File: src/rtl/ucdp_clk_gate_ctrl_pkg.sv
// Shared types and limits for the clock-gate controller.
package ucdp_clk_gate_ctrl_pkg;

   typedef enum logic [1:0] {StOff, StWake, StOn, StHold} state_e;

   localparam int unsigned NumReqMin  = 1;
   localparam int unsigned NumReqMax  = 16;
   localparam int unsigned WakeCycMin = 1;
   localparam int unsigned WakeCycMax = 15;
   localparam int unsigned IdleCycMin = 0;
   localparam int unsigned IdleCycMax = 255;

   function automatic int unsigned cnt_width(input int unsigned wake_cyc,
                                             input int unsigned idle_cyc);
      int unsigned m;
      m = (wake_cyc > idle_cyc) ? wake_cyc : idle_cyc;
      return $clog2(m + 1);
   endfunction

endpackage

File: src/rtl/ucdp_clk_gate_ctrl_gate.sv
// Glitch-free clock gate: enable is retimed on the falling edge so it only
// changes while clk_i is low.
module ucdp_clk_gate (
   input  logic clk_i,
   input  logic en_i,
   output logic clk_o
);

   logic en_lo;

   always_ff @(negedge clk_i) begin
      en_lo <= en_i;
   end

   assign clk_o = clk_i & en_lo;

endmodule

File: src/rtl/ucdp_clk_gate_ctrl.sv
// Request-driven clock-gate controller with wake latency and idle hysteresis.
module ucdp_clk_gate_ctrl
   import ucdp_clk_gate_ctrl_pkg::*;
#(
   parameter int unsigned NUM_REQ  = 2,
   parameter int unsigned WAKE_CYC = 2,
   parameter int unsigned IDLE_CYC = 3
) (
   input  logic               clk_i,
   input  logic               rst_i,
   input  logic [NUM_REQ-1:0] req_i,
   input  logic               force_on_i,
   output logic [NUM_REQ-1:0] ack_o,
   output logic               gclk_o,
   output logic               active_o
);

   localparam int unsigned CntW = cnt_width(WAKE_CYC, IDLE_CYC);

   state_e          state_q, state_d;
   logic [CntW-1:0] cnt_q, cnt_d;
   logic            en_q;
   logic            any;

   assign any = (|req_i) | force_on_i;

   always_ff @(posedge clk_i) begin
      if (rst_i) begin
         state_q <= StOff;
         cnt_q   <= '0;
         en_q    <= 1'b0;
      end else begin
         state_q <= state_d;
         cnt_q   <= cnt_d;
         en_q    <= (state_d != StOff);
      end
   end

   // Counter is loaded only on entry to WAKE/HOLD and saturates at zero.
   always_comb begin
      state_d = state_q;
      cnt_d   = cnt_q;
      unique case (state_q)
         StOff: begin
            if (any) begin
               state_d = StWake;
               cnt_d   = CntW'(WAKE_CYC - 1);
            end
         end
         StWake: begin
            if (cnt_q == '0) state_d = StOn;
            else             cnt_d   = cnt_q - CntW'(1);
         end
         StOn: begin
            if (!any) begin
               if (IDLE_CYC == 0) begin
                  state_d = StOff;
               end else begin
                  state_d = StHold;
                  cnt_d   = CntW'(IDLE_CYC - 1);
               end
            end
         end
         StHold: begin
            if (any)              state_d = StOn;
            else if (cnt_q == '0) state_d = StOff;
            else                  cnt_d   = cnt_q - CntW'(1);
         end
         default: state_d = StOff;
      endcase
   end

   always_comb begin
      ack_o    = req_i & {NUM_REQ{state_q == StOn}};
      active_o = en_q;
   end

   ucdp_clk_gate u_clk_gate (
      .clk_i (clk_i),
      .en_i  (en_q),
      .clk_o (gclk_o)
   );

endmodule

File: config.mk
export PLATFORM = asap7
export DESIGN_NAME = ucdp_clk_gate_ctrl
export DESIGN_NICKNAME = d
export VERILOG_FILES = /design/src/rtl/ucdp_clk_gate_ctrl_pkg.sv /design/src/rtl/ucdp_clk_gate_ctrl_gate.sv /design/src/rtl/ucdp_clk_gate_ctrl.sv
export SDC_FILE = /design/constraint.sdc
export NUM_CORES = 1
export LEC_CHECK = 0
export BUFFER_PORTS_ARGS = -buffer_cell BUFx4_ASAP7_75t_R
export CAP_MARGIN = 40
export CORE_AREA = 1 1 5.1 5.3
export CORNER = BC
export CTS_BUF_LIST = BUFx16f_ASAP7_75t_R
export CTS_CLUSTER_SIZE = 30
export DETAILED_ROUTE_END_ITERATION = 8
export DIE_AREA = 0 0 6.1 6.3
export PLACE_DENSITY = 0.5
export SLEW_MARGIN = 20
export SYNTH_ARGS = -nofsm -noshare
export SYNTH_HDL_FRONTEND = slang
export SYNTH_HIERARCHICAL = 1
export SYNTH_MINIMUM_KEEP_SIZE = 0
export SYNTH_SLANG_ARGS = --single-unit
File: constraint.sdc
# times in ps, capacitances in fF
create_clock -name clk_i -period 150 [get_ports clk_i]
set_input_delay 0 -clock clk_i [delete_from_list [all_inputs] [get_ports clk_i]]
set_output_delay 0 -clock clk_i [all_outputs]
set_load 3 [all_outputs]
# ---- After elaboration in Yosys (flattened, before gate mapping)
# Index checks and enable logic that the tools add are counted.
dict set report classes {
  muxes 11
  eq_ne 6
  bitwise 3
  reduce_logical 5
  addsub 1
}
# operator count
set op_table {}
lappend op_table {{2-bit two-way mux} 9}
lappend op_table {{2-bit one-hot mux with 4 select lines} 2}
lappend op_table {{2-bit inequality test (second input constant)} 3}
lappend op_table {{2-bit == test (second input constant)} 2}
lappend op_table {{2-bit zero test} 2}
lappend op_table {{3-bit AND reduction} 1}
lappend op_table {{2-bit bitwise AND} 1}
lappend op_table {{2-bit by 1-bit == test with 1-bit output (second input constant)} 1}
lappend op_table {{2-bit nonzero test} 1}
lappend op_table {{2-bit OR reduction} 1}
lappend op_table {{2-bit by 1-bit subtractor with 2-bit output (second input constant)} 1}
lappend op_table {{1-bit bitwise AND} 1}
lappend op_table {{1-bit OR} 1}
dict set report totals {
  in_bits 5
  out_inout_bits 4
  reg_bits 6
  word_cells 30
}

# ---- Logic depth before layout (Yosys ltp)
# Gate-level depths: netlist (run 1).
dict set report logic_depth {
  depth_word 5
  depth_mapped 5
  depth_no_buf 4
}

# ---- Modules after synthesis
# Netlist (run 1), hierarchy kept.
# module seq_area_each_um2 n_inst cells_per_inst area_each_um2
set modules_own_cells {}
lappend modules_own_cells {ucdp_clk_gate_ctrl 1.458 1 35 4.432}
lappend modules_own_cells {ucdp_clk_gate 0.292 1 3 0.496}

==> flow_summary.json, run 1 <==
{
  "critical_path.startpoint_type": "flop",
  "drt_wl_total_um": 94,
  "drv_slew": 0,
  "drc": 0,
  "synth-seq-cells": 6,
  "violations": "setup timing",
  "pre_cts_ws_ps": -0.723,
  "ios": 9,
  "drtIter0Drc": 4,
  "path_max_fanout": 1,
  "worstSetupPathType": "reg -> out",
  "ir_drop_v": 0.0262,
  "clk-insertion-delay-late_ps": 40,
  "viasPerCell": 4.48,
  "crit_slowest_cell": "DFFLQNx1",
  "synth.avg_cell_area_sq_um": 0.130,
  "final_cell_count_no_fill": 87,
  "critPathTopFamily": "flip-flops",
  "dieArea_sq_um": 38.4,
  "status": "finished with violations",
  "grt_pass1_vias": 441,
  "worstHoldStart": "rst_i",
  "slew_headroom_pct": 89.0,
  "min_path_type": "in -> reg",
  "vias": 390,
  "grt_use_total_pct": 3.91,
  "path_clk_slew_ps": 5,
  "cp_num_buf_inv": 2,
  "cellLeakagePower_nw": 5.97,
  "first_pass_iters": 2,
  "start_util_pct": 30.0,
  "fin_ws_ps": -37.8,
  "netlist_area_sq_um": 4.93,
  "drt-wirelength-per-cell_um": 1.08,
  "placementRows": 15,
  "path_cells": "INVx2 > AND2x4 > BUFx6f",
  "crit_required_ps": 150,
  "area_growth_pct": 80.8,
  "nNetsFinal": 63,
  "place.gp.congestion": 0.457,
  "critPathMaxStageDelay_ps": 39,
  "cap_violations": 0,
  "core_sq_um": 16.4,
  "finalClockSkew_ps": 1.81,
  "ant_nets": 0,
  "yosysSeqAreaShare_pct": 35.5,
  "timing.rr.start": "state_q[1]",
  "die_w_um": 6.10,
  "post-dp-hpwl_um": 69.6,
  "grt_pass1_wl_um": 165,
  "synth_warnings": 33,
  "fin_setup_tns_ps": -37.8,
  "synthesis.nets": 43,
  "drive_above_1_share_pct": 54.4,
  "place_inst": 76,
  "hold_viol": 0,
  "num_antenna_cells": 0,
  "arrival_ps": 188,
  "die_h_um": 6.30,
  "hold_slack_ps": 1.92,
  "cts_tree": "done",
  "layout_commonest_cell": "BUFx4",
  "mostFrequentLayoutCells": "BUFx4 (7), BUFx16f (6), INVx1 (5), NAND2x1 (4), DFFHQNx1 (4)",
  "fillerInstances": 88,
  "portBuffers": 8,
  "powerDensity_mw_per_mm2": 67000,
  "finalSetupViolCount": 2,
  "yosysUniqueCellTypes": 20,
  "end_kind": "primary output",
  "worst_slew_pin_slew_ps": 35.3,
  "worstSetupStartpoint": "u_clk_gate/en_lo",
  "rsz0062_at_grt": "true",
  "grt_overflow": 0,
  "grt_max_degree": 9,
  "syn_inst": 38
}
-- worst min-delay path, cell delays in order --
cell    delay (ps)
BUFx2           10
BUFx4           17
BUFx2           15
NOR2x1           8
-- synth_stat cells --
cell type  number  share of area (%)
NAND2x1         4                7.1
BUFx6f          1                3.0
DFFLQNx1        1                5.9
OR3x4           1                2.7
AO32x1          1                2.4
AOI21x1         1                2.4
INVx2           1                1.2
AND3x1          2                3.6
INVx1           5                4.4
AO21x1          1                1.8
OAI21x1         3                7.1
OR3x2           1                2.1
OA211x2         3                7.1
NOR3x2          1                5.9
NOR2x1          3                5.3
DFFHQNx1        5                 30
OA21x2          1                2.1
OR3x1           1                1.8
BUFx3           1                1.8
AND2x4          1                3.0
-- routing by layer --
layer / wire length (um) / up-vias / share of wire (%) / GRT usage, %
M1: - / 163 / - / -
M2: 27 / 196 / 29 / 5.33
M3: 50 / 21 / 53 / 6.92
M4: 9 / 10 / 9.6 / 4.47
M5: 6 / 0 / 6.4 / 2.94
M6: 0 / 0 / 0 / 0
M7: 0 / - / 0 / 0
-- power by group --
part	total [W]	leakage (nW)	internal [W]	switching [W]
logic	0.0000616	2.69	0.0000315	0.0000301
clock network	0.000460	2.29	0.000384	0.0000753
registers	0.0000754	0.988	0.0000702	0.00000524
total	0.000597	5.97	0.000486	0.000111
-- cell families after synthesis --
family	Yosys count	share of synthesized area [%]
compound gates	10	22.8
flops	6	35.5
buf+inv	8	10.4
simple gates	14	31.4
-- final cells by class --
type                            instances  area (sq um)  area share (%)
Inverter                                6         0.292            3.27
Multi-Input combinational cell         24          2.67            30.0
Sequential cell                         6          1.76            19.8
Clock buffer                            7          2.07            23.2
Timing Repair Buffer                   13          1.20            13.4
Clock inverter                          1        0.0437           0.491
Tap cell                               30         0.875            9.82
-- through the flow --
stage	utilization, %	area [sq um]	power, W
floorplan	-	4.93	0.000136
global placement	40.0	6.56	0.000155
detailed placement	40.0	6.56	0.000156
CTS	54.3	8.91	0.000599
global route	54.3	8.91	0.000609
finish	54.3	8.91	0.000597
-- worst paths after layout --
kind | to | slack [ps] | cells past startpoint
worst max-delay path | gclk_o | -38 | 3
worst max register to register | cnt_q[0] | 13 | 5
worst min-delay path | cnt_q[0] | 2 | 4
worst min register to register | state_q[0] | 57 | 2
-- repair_timing --
| action | CTS | global route |
|---|---|---|
| resized for setup | 4 | 0 |
| setup buffers | 1 | 0 |
| hold buffers | 3 | 0 |
| setup endpoints to repair | 4 | 2 |
| hold endpoints to repair | 3 | 0 |
| pin swaps | 0 | 0 |
-- sequential cells by signal, indices dropped and copies added, names as in the netlist --
signal            cells
active_o              1
cnt_q                 2
state_q               2
u_clk_gate/en_lo      1
No activity file was read; power rests on OpenSTA's default activity.
==> run 2, diff against run 1 <==
--- a/config.mk
+++ b/config.mk
@@ -5,15 +5,15 @@
 export SDC_FILE = /design/constraint.sdc
 export NUM_CORES = 1
 export LEC_CHECK = 0
+export ABC_AREA = 1
 export BUFFER_PORTS_ARGS = -buffer_cell BUFx4_ASAP7_75t_R
 export CAP_MARGIN = 40
 export CORE_AREA = 1 1 5.1 5.3
 export CORNER = BC
 export CTS_BUF_LIST = BUFx16f_ASAP7_75t_R
-export CTS_CLUSTER_SIZE = 30
 export DETAILED_ROUTE_END_ITERATION = 8
 export DIE_AREA = 0 0 6.1 6.3
-export PLACE_DENSITY = 0.5
+export PLACE_DENSITY = 0.57
 export SLEW_MARGIN = 20
 export SYNTH_ARGS = -nofsm -noshare
 export SYNTH_HDL_FRONTEND = slang
==> run 2 against run 1 <==
- the flow still finishes with violations (setup timing)
- sequential cell count stayed put
- register-to-register slack gained 3 ps
- global-route usage is 0.64 points lower
- non-clock buffer count fell by 2
- synthesized cell count is 21% higher
- die area is the same
- utilization decreased by 0.53 points
- first-iteration DRC count shrank 75%
- count of clock-buffer cells in the layout down 3
==> flow_summary.json, run 2 <==
{
  "status": "finished with violations",
  "violations": "setup timing",
  "synth.avg_cell_area_sq_um": 0.130,
  "synth_common_cells": "AOI21x1 (7), DFFHQNx1 (5), NOR2x1 (5)",
  "critPathMaxStageDelay_ps": 42,
  "cts_setup_buffers": 0,
  "drtIter0Drc": 1,
  "viasPerCell": 4.28,
  "ir_drop_v": 0.0184,
  "synth_warnings": 33,
  "ant_nets": 0,
  "clock_path_buffers": 2,
  "mostFrequentLayoutCells": "AOI21x1 (7), BUFx4 (7), INVx1 (5), NOR2x1 (5), DFFHQNx1 (5)",
  "nNetsFinal": 66,
  "critical_path.startpoint_type": "flop",
  "post-dp-hpwl_um": 68.8,
  "pre_cts_ws_ps": 6.81,
  "dieArea_sq_um": 38.4,
  "grt_pass1_wl_um": 150,
  "crit_slowest_cell": "DFFLQNx1",
  "area_growth_pct": 47.2,
  "clk-insertion-delay-late_ps": 26,
  "dr_wl_m3_um": 35,
  "hold_viol": 0,
  "largestRegisters": "cnt_q x2, state_q x2",
  "drt_wl_total_um": 79,
  "drive_above_1_share_pct": 41.7,
  "grt_pass1_vias": 397,
  "final_cell_count_no_fill": 90,
  "path_cells": "NOR2x2 > BUFx6f",
  "yosysMostFrequentCell": "AOI21x1",
  "slew_headroom_pct": 83.5,
  "portBuffers": 8,
  "place.gp.congestion": 0.460,
  "finalClockSkew_ps": 1.09,
  "yosys.area.top_type_share_pct": 24.3,
  "cts_tree": "done",
  "place_inst": 83,
  "ys_top_cells_by_area": "DFFHQNx1 (24%), AOI21x1 (14%), NAND3x1 (8.0%)",
  "die_h_um": 6.30,
  "cap_violations": 0,
  "yosysSeqAreaShare_pct": 29.2,
  "min_path_type": "in -> reg",
  "worst_slew_pin_slew_ps": 52.9,
  "drt-wirelength-per-cell_um": 0.878,
  "topRoutingLayerUsed": "M5",
  "ios": 9,
  "vias": 385,
  "synthesis.nets": 51,
  "netlist_area_sq_um": 5.99,
  "powerDensity_mw_per_mm2": 71600,
  "fin_ws_ps": -17.7,
  "yosys.area.top_type": "DFFHQNx1",
  "wl_m4_um": 6,
  "rsz0062_at_grt": "true",
  "num_antenna_cells": 0,
  "htree_levels": 1,
  "start_util_pct": 36.5,
  "first_pass_iters": 2,
  "grt_max_degree": 8,
  "drv_slew": 0,
  "die_w_um": 6.10,
  "drc": 0,
  "end_kind": "primary output",
  "ys.flop_type": "DFFHQNx1",
  "wirelength_m2_um": 30,
  "yosysUniqueCellTypes": 18,
  "path_max_fanout": 1,
  "worstSetupPathType": "reg -> out",
  "grt_overflow": 0,
  "path_clk_slew_ps": 6,
  "arrival_ps": 168,
  "cts_root_buf": "BUFx16f",
  "fin_setup_tns_ps": -17.7,
  "placementRows": 15,
  "cts_buffers": 3,
  "finalSetupViolCount": 2,
  "synthArstFlopShare_pct": 0,
  "grt_use_total_pct": 3.27,
  "syn_inst": 46,
  "synth-seq-cells": 6,
  "core_sq_um": 16.4,
  "crit_required_ps": 150,
  "cellLeakagePower_nw": 5.36
}
-- run 2: changes by cell type after synthesis, moves of 2 or more --
cell | before | now
NOR2x2 | 0 | 2
NAND2x2 | 0 | 2
INVx2 | 1 | 3
AOI21x1 | 1 | 7
NOR3x1 | 0 | 2
OA211x2 | 3 | 0
NAND3x1 | 0 | 3
NOR2x1 | 3 | 5
-- run 2: repair_timing --
item,CTS,global route
hold buffers,3,0
resized for setup,2,0
setup endpoints to repair,2,2
gates cloned,0,0
endpoints found under the hold margin,5,0
pin swaps,1,1
-- run 2: power breakdown --
| part | total [W] | switching (W) | internal (W) |
|---|---|---|---|
| combinational | 0.000219 | 0.000128 | 0.0000907 |
| sequential | 0.000147 | 0.0000376 | 0.000110 |
| clock | 0.000266 | 0.0000637 | 0.000202 |
-- run 2: metrics by stage --
stage	total power [W]	utilization [%]	instance area (sq um)	hold slack (ps)
CTS	0.000637	53.8	8.82	9.20
finish	0.000632	53.8	8.82	9.86
global route	0.000652	53.8	8.82	10.9
floorplan	0.000364	-	5.99	10.7
detailed placement	0.000398	46.0	7.55	15.6
global placement	0.000401	46.0	7.55	15.5
-- run 2: area by class of cell --
class                      instances  area, sq um
sequential                         6         1.75
inverter                           7        0.379
clock buffer                       4         1.11
fill                              91         7.58
clock inverter                     2        0.102
timing repair buffer              11         1.02
multi-input combinational         30         3.59
tap                               30        0.875
-- run 2: worst paths after layout --
check                         from         end  slack, ps  cells after the start
hold reg to reg           cnt_q[1]    cnt_q[1]         57                      3
setup / recovery  u_clk_gate/en_lo      gclk_o        -18                      2
setup reg to reg        state_q[0]    active_o         16                      4
hold / removal               rst_i  state_q[1]         10                      4
-- run 2: layer usage --
metal	GRT usage [%]	vias up
M5	3.59	0
M4	1.61	5
M6	0	0
M7	0	-
M3	5.29	13
M2	5.93	195
M1	-	172
-- run 2: cells by family (layout without fill, tap and decap cells) --
kind of cell	Yosys count	after routing	share of synthesized area (%)
AO/OA/AOI/OAI	11	11	21.2
buffers and inverters	10	24	10.9
flip-flops	6	6	29.2
AND/OR/NAND/NOR	19	19	38.7
-- run 2: critical path: cells and delay by family (launching register included) --
family	cells	cell delay, ps
buf+inv	1	13
flops	1	42
simple gates	1	10
==> run 3, diff against run 2 <==
--- a/config.mk
+++ b/config.mk
@@ -17,6 +17,4 @@
 export SLEW_MARGIN = 20
 export SYNTH_ARGS = -nofsm -noshare
 export SYNTH_HDL_FRONTEND = slang
-export SYNTH_HIERARCHICAL = 1
-export SYNTH_MINIMUM_KEEP_SIZE = 0
 export SYNTH_SLANG_ARGS = --single-unit
==> run 3 against run 2 <==
- the run still ends with setup timing unresolved
- utilization down 0.71 points
- die area did not move
- global-route usage about the same
- hold slack got worse by 0.11 ps
- routed wire length rose by 2.5%
- non-clock buffer count is the same
- synthesized cell count stayed put
- combinational power hardly changed
==> flow_summary.json, run 3 <==
{
  "viasPerCell": 4.30,
  "place.gp.congestion": 0.457,
  "vias": 387,
  "yosysSeqAreaShare_pct": 29.6,
  "min_path_type": "in -> reg",
  "placementRows": 15,
  "internal-power_w": 0.000396,
  "num_antenna_cells": 0,
  "synth.avg_cell_area_sq_um": 0.128,
  "yosys.area.top_type_share_pct": 24.7,
  "finalSetupViolCount": 2,
  "combPwrFrac_pct": 35.5,
  "worstRegToRegCells": 4,
  "die_w_um": 6.10,
  "arrival_ps": 165,
  "drt-wirelength-per-cell_um": 0.900,
  "syn_inst": 46,
  "ys.flop_type": "DFFHQNx1",
  "htree_levels": 1,
  "cap_violations": 0,
  "clk-insertion-delay-late_ps": 27,
  "wl_m4_um": 4,
  "end_kind": "primary output",
  "yosysMostFrequentCell": "AOI21x1",
  "ys_top_cells_by_area": "DFFHQNx1 (25%), AOI21x1 (14%), NOR2x1 (8.9%)",
  "seq_power_share_pct": 23.5,
  "drv_slew": 0,
  "place_inst": 83,
  "whs_path_depth": 4,
  "violations": "setup timing",
  "ios": 9,
  "post-dp-hpwl_um": 69,
  "post-route-cell-area_sq_um": 8.70,
  "ant_nets": 0,
  "yosys.area.top_type": "DFFHQNx1",
  "dr_wl_m3_um": 35,
  "wirelength_m2_um": 35,
  "mostFrequentLayoutCells": "AOI21x1 (7), BUFx4 (7), INVx1 (6), NOR2x1 (6), DFFHQNx1 (5)",
  "grt_pass1_wl_um": 144,
  "synthesis.nets": 51,
  "p_sw_share_pct": 35.8,
  "synth-seq-cells": 6,
  "portBuffers": 8,
  "fin_ws_ps": -15.1,
  "grt_max_degree": 8,
  "cts_setup_buffers": 0,
  "pre_cts_ws_ps": 11.2,
  "path_max_fanout": 1,
  "synthArstFlopShare_pct": 0,
  "drtIter0Drc": 6,
  "finalClockSkew_ps": 1.08,
  "cts_root_buf": "BUFx16f",
  "grt_overflow": 0,
  "drc": 0,
  "start_util_pct": 36.0,
  "final_cell_count_no_fill": 90,
  "grt_use_total_pct": 3.27,
  "dpl_cell_area_sq_um": 7.46,
  "first_pass_iters": 2,
  "dieArea_sq_um": 38.4,
  "drt_wl_total_um": 81,
  "cts_buffers": 3,
  "drive_above_1_share_pct": 38.3,
  "crit_required_ps": 150,
  "clock_path_buffers": 2,
  "netlist_area_sq_um": 5.91,
  "status": "finished with violations",
  "worstSetupPathType": "reg -> out",
  "slew_headroom_pct": 83.5,
  "worst_slew_pin_slew_ps": 52.8,
  "largestRegisters": "cnt_q x2, state_q x2",
  "ir_drop_v": 0.0166,
  "fillerInstances": 92,
  "hold_viol": 0,
  "grt_pass1_vias": 392,
  "powerDensity_mw_per_mm2": 70900,
  "clkPwrFrac_pct": 40.9,
  "core_sq_um": 16.4,
  "synth_warnings": 1,
  "rsz0062_at_grt": "true",
  "yosysUniqueCellTypes": 18,
  "die_h_um": 6.30,
  "nNetsFinal": 66,
  "synth_common_cells": "AOI21x1 (7), NOR2x1 (6), DFFHQNx1 (5), INVx1 (5)",
  "cellLeakagePower_nw": 5.23,
  "critical_path.startpoint_type": "flop",
  "p_sw_w": 0.000221,
  "r2r_setup_slack_ps": 15,
  "area_growth_pct": 47.4,
  "path_clk_slew_ps": 6,
  "cts_tree": "done"
}
-- run 3: cell count changes after synthesis --
| cell | delta |
|---|---|
| NOR2x1 | +1 |
| INVx1 | +1 |
| INVx3 | +1 |
| NOR2x2 | -1 |
| INVx4 | -1 |
| INVx2 | -1 |
-- run 3: area by class of cell --
| type | instances | area [sq um] | share of cell area, % |
|---|---|---|---|
| timing repair buffer | 11 | 1.02 | 11.7 |
| inverter | 7 | 0.365 | 4.19 |
| multi-input combinational | 30 | 3.53 | 40.5 |
| clock inverter | 2 | 0.0875 | 1.01 |
| clock buffer | 4 | 1.08 | 12.4 |
| tap | 30 | 0.875 | 10.1 |
| sequential | 6 | 1.75 | 20.1 |
-- run 3: path summary, 6_finish.rpt --
kind,to,from
min reg2reg,cnt_q[1],cnt_q[1]
max reg2reg,cnt_q[1],state_q[0]
min,state_q[0],rst_i
max,gclk_o,u_clk_gate.en_lo
-- run 3: per-stage QoR --
stage | power [W] | setup TNS, ps | utilization [%] | hold slack (ps)
4_1_cts | 0.000622 | -16.0 | 53.1 | 8.86
3_5_place_dp | 0.000390 | 0 | 45.5 | 15.7
6_report | 0.000617 | -15.1 | 53.1 | 9.75
5_1_grt | 0.000634 | -16.4 | 53.1 | 10.8
3_3_place_gp | 0.000391 | 0 | 45.5 | 15.6
2_1_floorplan | 0.000355 | 0 | - | 12.8
-- run 3: routing by layer --
metal / track usage (%) / part of all wire (%)
M3: 5.21 / 43
M6: 0 / 0
M5: 3.48 / 7.4
M2: 5.94 / 43
M4: 1.83 / 4.9
M7: 0 / 0
-- run 3: cells by family (layout without fill, tap and decap cells) --
logic type / count (synthesis) / count (layout) / synth area share (%)
and+or+nand+nor: 19 / 19 / 38.3
AOI/OAI and AO/OA: 11 / 11 / 21.5
DFF: 6 / 6 / 29.6
buffers and inverters: 10 / 24 / 10.6
-- run 3: timing repair --
action                                  CTS  global route
pin swaps                                 1             0
resized for setup                         1             0
endpoints found under the setup margin    2             2
hold endpoints to repair                  5             0
hold buffers                              3             0
-- run 3: critical path, stage by stage (launching register included) --
cell and delay (ps):
DFFLQNx1 38, NOR2x1 10, BUFx4f 15
-- run 3: power by group through the flow --
stage	Combinational [W]	Sequential, W	Clock, W
floorplan	0.000203	0.000136	0.0000152
detailed placement	0.000219	0.000147	0.0000244
global placement	0.000220	0.000147	0.0000244
CTS	0.000222	0.000146	0.000254
finish	0.000219	0.000145	0.000252
global route	0.000229	0.000148	0.000257
